==> src/rtl/dm_port_arbiter.sv <==
// dm_port_arbiter: shares the single main_mem data port between the LSU (port 0) and the loader/DMA (port 1).
// Define DM_ARB_RR_EN for strict round-robin; the default build is fixed priority with anti-starvation.
module dm_port_arbiter #(
  parameter int ADDR_W     = 14,
  parameter int STARVE_MAX = 8
) (
  input  logic              i_clk,
  input  logic              i_rst_n,
  input  logic              i_p0_req,
  input  logic              i_p0_we,
  input  logic [3:0]        i_p0_ben,
  input  logic [ADDR_W-1:0] i_p0_addr,
  input  logic [31:0]       i_p0_wdata,
  output logic              o_p0_gnt,
  output logic              o_p0_rvalid,
  input  logic              i_p1_req,
  input  logic              i_p1_we,
  input  logic [3:0]        i_p1_ben,
  input  logic [ADDR_W-1:0] i_p1_addr,
  input  logic [31:0]       i_p1_wdata,
  output logic              o_p1_gnt,
  output logic              o_p1_rvalid,
  output logic [31:0]       o_rdata,
  output logic              o_dm_ren,
  output logic              o_dm_wen,
  output logic [3:0]        o_dm_ben,
  output logic [ADDR_W-1:0] o_dm_addr,
  output logic [31:0]       o_dm_wdata,
  input  logic [31:0]       i_dm_rdata,
  input  logic              i_mem_ready
);

  logic issue_ok;
  logic p1_wins;
  logic gnt0;
  logic gnt1;
  logic tag_valid;
  logic tag_port;

  // Grants are held off during reset as well as while main_mem is busy.
  assign issue_ok = i_rst_n & i_mem_ready;

`ifdef DM_ARB_RR_EN
  logic last_gnt;

  always_comb begin
    p1_wins = i_p1_req & (~i_p0_req | ~last_gnt);
  end

  always_ff @(posedge i_clk) begin
    if (!i_rst_n) begin
      last_gnt <= 1'b1;
    end else if (gnt0) begin
      last_gnt <= 1'b0;
    end else if (gnt1) begin
      last_gnt <= 1'b1;
    end
  end
`else
  localparam int CNT_W = $clog2(STARVE_MAX + 1);
  localparam logic [CNT_W-1:0] CNT_MAX = CNT_W'(STARVE_MAX);

  logic [CNT_W-1:0] starve_cnt;

  always_comb begin
    p1_wins = i_p1_req & (~i_p0_req | (starve_cnt == CNT_MAX));
  end

  // Counts p1 losses; frozen while main_mem stalls so a stall never costs p1 its place.
  always_ff @(posedge i_clk) begin
    if (!i_rst_n) begin
      starve_cnt <= '0;
    end else if (i_mem_ready) begin
      if (!i_p1_req || gnt1) begin
        starve_cnt <= '0;
      end else if (gnt0 && (starve_cnt != CNT_MAX)) begin
        starve_cnt <= starve_cnt + 1'b1;
      end
    end
  end
`endif

  assign gnt1     = issue_ok & p1_wins;
  assign gnt0     = issue_ok & i_p0_req & ~p1_wins;
  assign o_p0_gnt = gnt0;
  assign o_p1_gnt = gnt1;

  always_comb begin
    o_dm_ren   = 1'b0;
    o_dm_wen   = 1'b0;
    o_dm_ben   = 4'b0000;
    o_dm_addr  = i_p0_addr;
    o_dm_wdata = i_p0_wdata;
    if (gnt1) begin
      o_dm_ren   = ~i_p1_we;
      o_dm_wen   = i_p1_we;
      o_dm_ben   = i_p1_ben;
      o_dm_addr  = i_p1_addr;
      o_dm_wdata = i_p1_wdata;
    end else if (gnt0) begin
      o_dm_ren   = ~i_p0_we;
      o_dm_wen   = i_p0_we;
      o_dm_ben   = i_p0_ben;
    end
  end

  // Return tag tracks which port owns the data main_mem presents next cycle.
  always_ff @(posedge i_clk) begin
    if (!i_rst_n) begin
      tag_valid <= 1'b0;
      tag_port  <= 1'b0;
    end else begin
      tag_valid <= o_dm_ren;
      tag_port  <= gnt1;
    end
  end

  assign o_p0_rvalid = i_rst_n & tag_valid & ~tag_port;
  assign o_p1_rvalid = i_rst_n & tag_valid & tag_port;
  assign o_rdata     = i_dm_rdata;

endmodule
==> config.mk <==
export PLATFORM = asap7
export DESIGN_NAME = dm_port_arbiter
export DESIGN_NICKNAME = d
export VERILOG_FILES = /design/src/rtl/dm_port_arbiter.sv
export SDC_FILE = /design/constraint.sdc
export NUM_CORES = 1
export LEC_CHECK = 0
export ABC_CLOCK_PERIOD_IN_PS = 520
export BUFFER_PORTS_ARGS = -buffer_cell BUFx2_ASAP7_75t_R
export CAP_MARGIN = 20
export CORE_MARGIN = 0.5
export CORE_UTILIZATION = 35
export CORNER = TC
export CTS_CLUSTER_SIZE = 25
export DETAILED_ROUTE_END_ITERATION = 6
export GPL_ROUTABILITY_DRIVEN = 0
export PLACE_DENSITY = 0.87
export SYNTH_ARGS = -nofsm -noshare
export SYNTH_HDL_FRONTEND = slang
export SYNTH_SLANG_ARGS = --single-unit
==> constraint.sdc <==
# times in ps, capacitances in fF
create_clock -name i_clk -period 520 [get_ports i_clk]
set_input_delay 52 -clock i_clk [delete_from_list [all_inputs] [get_ports i_clk]]
set_output_delay 52 -clock i_clk [all_outputs]
set_load 0.5 [all_outputs]
# --- Word-level counts from Yosys, hierarchy flattened ---
# Cells that the tools add are included.
op_classes:
  addsub: 1
  n_eq_ne: 2
  mux: 10
  n_bitwise: 14
  n_reduce_logical: 5
ops:
  columns: ["operator", "count"]
  rows:
  - ["$mux 32", 1]
  - ["$mux 4", 4]
  - ["$mux 14", 1]
  - ["$and 1x1->1", 8]
  - ["$not 1->1", 5]
  - ["$add 4x1->4 const B", 1]
  - ["$eq 4x4->1 const B", 1]
  - ["$mux 1", 4]
  - ["$ne 4x4->1 const B", 1]
  - ["$reduce_and 2->1", 1]
  - ["$reduce_bool 2->1", 1]
  - ["$logic_and 1x1->1", 1]
  - ["$logic_not 1->1", 1]
  - ["$logic_or 1x1->1", 1]
  - ["$or 1x1->1", 1]
word_totals:
  ff_bits: 6
  input_bits: 139

# --- Longest topological paths before layout ---
logic_depth:
  depth_word: 8
  ltp_mapped: 7
  mapped_depth_nobuf: 4

# --- Worst setup path after synthesis ---
# OpenSTA, ideal clock, no wires.
synth_timing:
  path_type: "flip-flop to output port"
  from: "reg starve_cnt[0]"
  to: "out o_dm_wdata[10]"
  t_arrival_ps: 206.4
  required_ps: 468.0
  slack_ps: 261.6
  stages_incl_launch_ff: 7
  n_path_buf: 2
  cell_sequence: "DFFHQNx1 -> AND2x4 -> AO31x2 -> NAND2x1 -> BUFx6f -> BUFx3 -> AO21x2"
synth_via:
  elab_chain_cells: 5
synth_rtl:
  columns: ["element", "line_no", "text"]
  rows:
  - ["from (decl)", "63", "logic [CNT_W-1:0] starve_cnt;"]
  - ["from (signal assigned)", "77", "starve_cnt <= starve_cnt + 1'b1;"]
  - ["$eq 4x4->1", "66", "p1_wins = i_p1_req & (~i_p0_req | (starve_cnt == CNT_MAX));"]
  - ["$or 1x1->1", "66", null]
  - ["$and 1x1->1", "66", null]
  - ["$and 1x1->1", "83", "assign gnt1 = issue_ok & p1_wins;"]
  - ["$mux 32", "94", "if (gnt1) begin"]
  - ["to (decl)", "28", "output logic [31:0] o_dm_wdata,"]
# No other way between the ends.

# --- Worst setup path in the final report ---
layout_timing:
  from: "reg starve_cnt[0]"
  to: "out o_dm_wdata[12]"
# Same word-level chain as after synthesis.

==> qor.txt <==
proportion of power drawn by combinational gates = 0.618
CP arrival = 361 ps
count of nets left with antenna violations after detail routing = 0
simple-gate portion of the synthesized area = 0.3472
least setup slack across all paths after layout = 106.9 ps
Avg Inst Size Synth = 0.09729 um^2
clock latency of the later-clocked register in the worst-skew pair = 36 ps
worst stage delay on the critical path = 74 ps
clock root buffer = BUFx2_ASAP7_75t_R
dominant combinational cell family by area after synthesis = simple AND/OR/NAND/NOR gates
Global Route M2 Usage = 0.1782
Initial Util = 0.3645
Synth cell types = 25
core utilization of the finished layout = 0.5286
pre-CTS WS = 145.5 ps
total power of the final layout = 0.06549 mW
category of the most critical setup path = register to output port
wire length of the first global-routing pass = 866 um
cts repair resizes = 0
TritonCTS clock tree = done
Gate Count Post-Synth = 205
Worst Path Required = 468 ps
sequential standard cell area = 1.750 um^2
busiest grt layer = M2
number of nets at the end of the flow = 462
violation count after the first detailed-route iteration = 4
adder and majority cell fraction of the synthesized area = 0
Sw Ratio = 0.3008
routed wire length per instance = 1.627 um
total placed instance area = 28.71 um^2
Clock transition at path regs = 12 ps
maximum level of the CTS H-tree = 1
cts hold-fix bufs = 0
Post-synth top flop = DFFHQNx1_ASAP7_75t_R
total of max-cap violations = 0
total number of vias = 2,305
maximum number of pins on one net before global-route repair = 57
count of inserted antenna diode cells = 0
global routing M4 resource utilization = 0.05338
post-synthesis compound-gate area fraction = 0.2873
die width = 8.548 um
total nets after synthesis = 344
number of placement rows = 27
area of the multi-input gates = 12.82 um^2
sequential power share = 0.219
final hold violations = 0
endpoint type of the worst setup path = output port
worst min path class = input pin to register
total routed wirelength = 610 um
vias per cell = 6.147
HPWL reported at the end of detailed placement = 506.5 um
Tightest Pin Transition = 203.6 ps
kind of start point of the critical path = register
share of post-route cells with drive strength above 1 = 0.6449
fraction of registers with async set or reset after synthesis = 0
Peak VDD IR = 0.5519 mV
clock period minus final worst setup slack = 413.1 ps
summed negative setup slack over all endpoints = 0 ps
worst path cell trace = AND2x4 -> AO31x2 -> NAND2x1 -> BUFx3 -> AO21x2 -> BUFx2
number of setup buffers added after CTS = 0
maximum number of buffers from clock root to sink = 2
Max Transition Viols Final = 0
total global-route track usage = 0.09303
core region area = 54.72 um^2
peak clock frequency supported by timing = 2421 MHz
sink count of the clock tree = 6
Yosys warnings = 1
net switching power figure = 0.01970 mW
Pwr per Cell Area = 2264 nW/um^2
Layout Cell Area excl Fill = 28.93 um^2
total leakage power = 26.10 nW
post-route DRC violation count = 0
GR Layer Usage M3 = 0.1642
Layout fillers = 311
Num CTS Buffers = 3
clock group share of total power = 0.163
register bit count reported by yosys = 6
sequential share of the synthesized area = 0.08772
y dimension of the die = 8.548 um
worst slew margin relative to its limit = 0.3638
final-report setup violation count = 0
post-route fraction of the period consumed by the critical path = 0.7944
design internal power = 0.04576 mW
count of TritonRoute iterations in the first routing pass = 2
setup repair after global routing missed its margin = no
number of port buffers = 162
clk_skew = 1.467 ps
GR Overflow Total = 0
synthesis-to-finish area growth = 45.03%
critical path fanouts, max = 56
number of global-route vias before repair = 2,153
I/O pin total = 227
Netlist Area Pre-Place = 19.95 um^2
parity-gate share of the synthesized area counting xor and xnor cells = 0.008041
die area = 73.07 um^2
run status = finished clean
slowest library cell on the worst path = AO31x2_ASAP7_75t_R
## flip-flops by register name (all words and copies together) (netlist names)
name / flops
starve_cnt: 4
tag_port: 1
tag_valid: 1
## power groups by stage
stage | logic [mW] | clock network (mW) | registers, mW
global placement | 0.0402 | 0 | 0.0147
global route | 0.0423 | 0.0115 | 0.0143
finish | 0.0405 | 0.0107 | 0.0144
detailed placement | 0.0406 | 0 | 0.0147
CTS | 0.0407 | 0.0107 | 0.0144
floorplan | 0.0244 | 0 | 0.0147
## cell type report
cell class / count / share of cell area
well taps: 54 / 0.05444
flip-flops and latches: 6 / 0.06048
repair buffers: 164 / 0.4143
multi-input cells: 135 / 0.4430
clock buffers: 3 / 0.007560
inverters: 13 / 0.02016
## final timing paths
kind | start | end | slack (ps) | cells past startpoint
setup reg to reg | starve_cnt[0]$_SDFFE_PN0P_ | tag_port$_SDFF_PN0_ | 227 | 5
setup / recovery | starve_cnt[0]$_SDFFE_PN0P_ | o_dm_wdata[12] | 107 | 6
hold reg to reg | starve_cnt[2]$_SDFFE_PN0P_ | starve_cnt[2]$_SDFFE_PN0P_ | 73 | 2
hold / removal | i_rst_n | starve_cnt[3]$_SDFFE_PN0P_ | 45 | 2
## layer usage
layer,up-vias,routed length [um]
M1,921,-
M2,1041,171
M3,196,224
M4,117,129
M5,24,76
M6,6,8
M7,-,0
## through the flow
stage                     cells  hold slack (ps)
final                       375            44.60
after global placement      372            71.88
after CTS                   375            44.49
after global routing        375            44.04
after detailed placement    372            72.24
after floorplan             205            53.85
## critical path, delay by kind of cell, from the launching register on
family / cells / cell delay, ps
AND/OR/NAND/NOR: 2 / 75
flip-flops: 1 / 67
buffers and inverters: 2 / 64
AO/OA/AOI/OAI: 2 / 107
## synthesized netlist by cell type, types with 2 or more instances
cell / n / area share
BUFx6f_ASAP7_75t_R: 7 / 0.051
OR4x1_ASAP7_75t_R: 2 / 0.010
BUFx2_ASAP7_75t_R: 35 / 0.13
AO21x1_ASAP7_75t_R: 24 / 0.11
AND2x2_ASAP7_75t_R: 2 / 0.0088
AND3x1_ASAP7_75t_R: 57 / 0.25
BUFx4f_ASAP7_75t_R: 3 / 0.018
DFFHQNx1_ASAP7_75t_R: 6 / 0.088
BUFx3_ASAP7_75t_R: 4 / 0.018
INVx1_ASAP7_75t_R: 12 / 0.026
AO21x2_ASAP7_75t_R: 30 / 0.15
BUFx12f_ASAP7_75t_R: 2 / 0.026
AND4x1_ASAP7_75t_R: 8 / 0.041
NAND2x1_ASAP7_75t_R: 2 / 0.0088
## cells by family (layout without fill, tap and decap cells)
family | Yosys count | in the layout
compound gates | 58 | 58
xor+xnor | 1 | 1
buf+inv | 64 | 180
flops | 6 | 6
simple gates | 76 | 76
## cell usage in the layout (no fill, tap or decap), drive strengths merged
master / netlist / final
INV: 13 / 13
OAI21: 1 / 1
AND3: 58 / 58
AND2: 3 / 3
AOI21: 1 / 1
OR2: 1 / 1
OR4: 2 / 2
BUF: 51 / 167
OR3: 1 / 1
OA21: 1 / 1
XNOR2: 1 / 1
DFFHQN: 6 / 6
AO21: 54 / 54
NAND2: 3 / 3
AND4: 8 / 8
AO31: 1 / 1
Power figures use the tool's default switching activity.
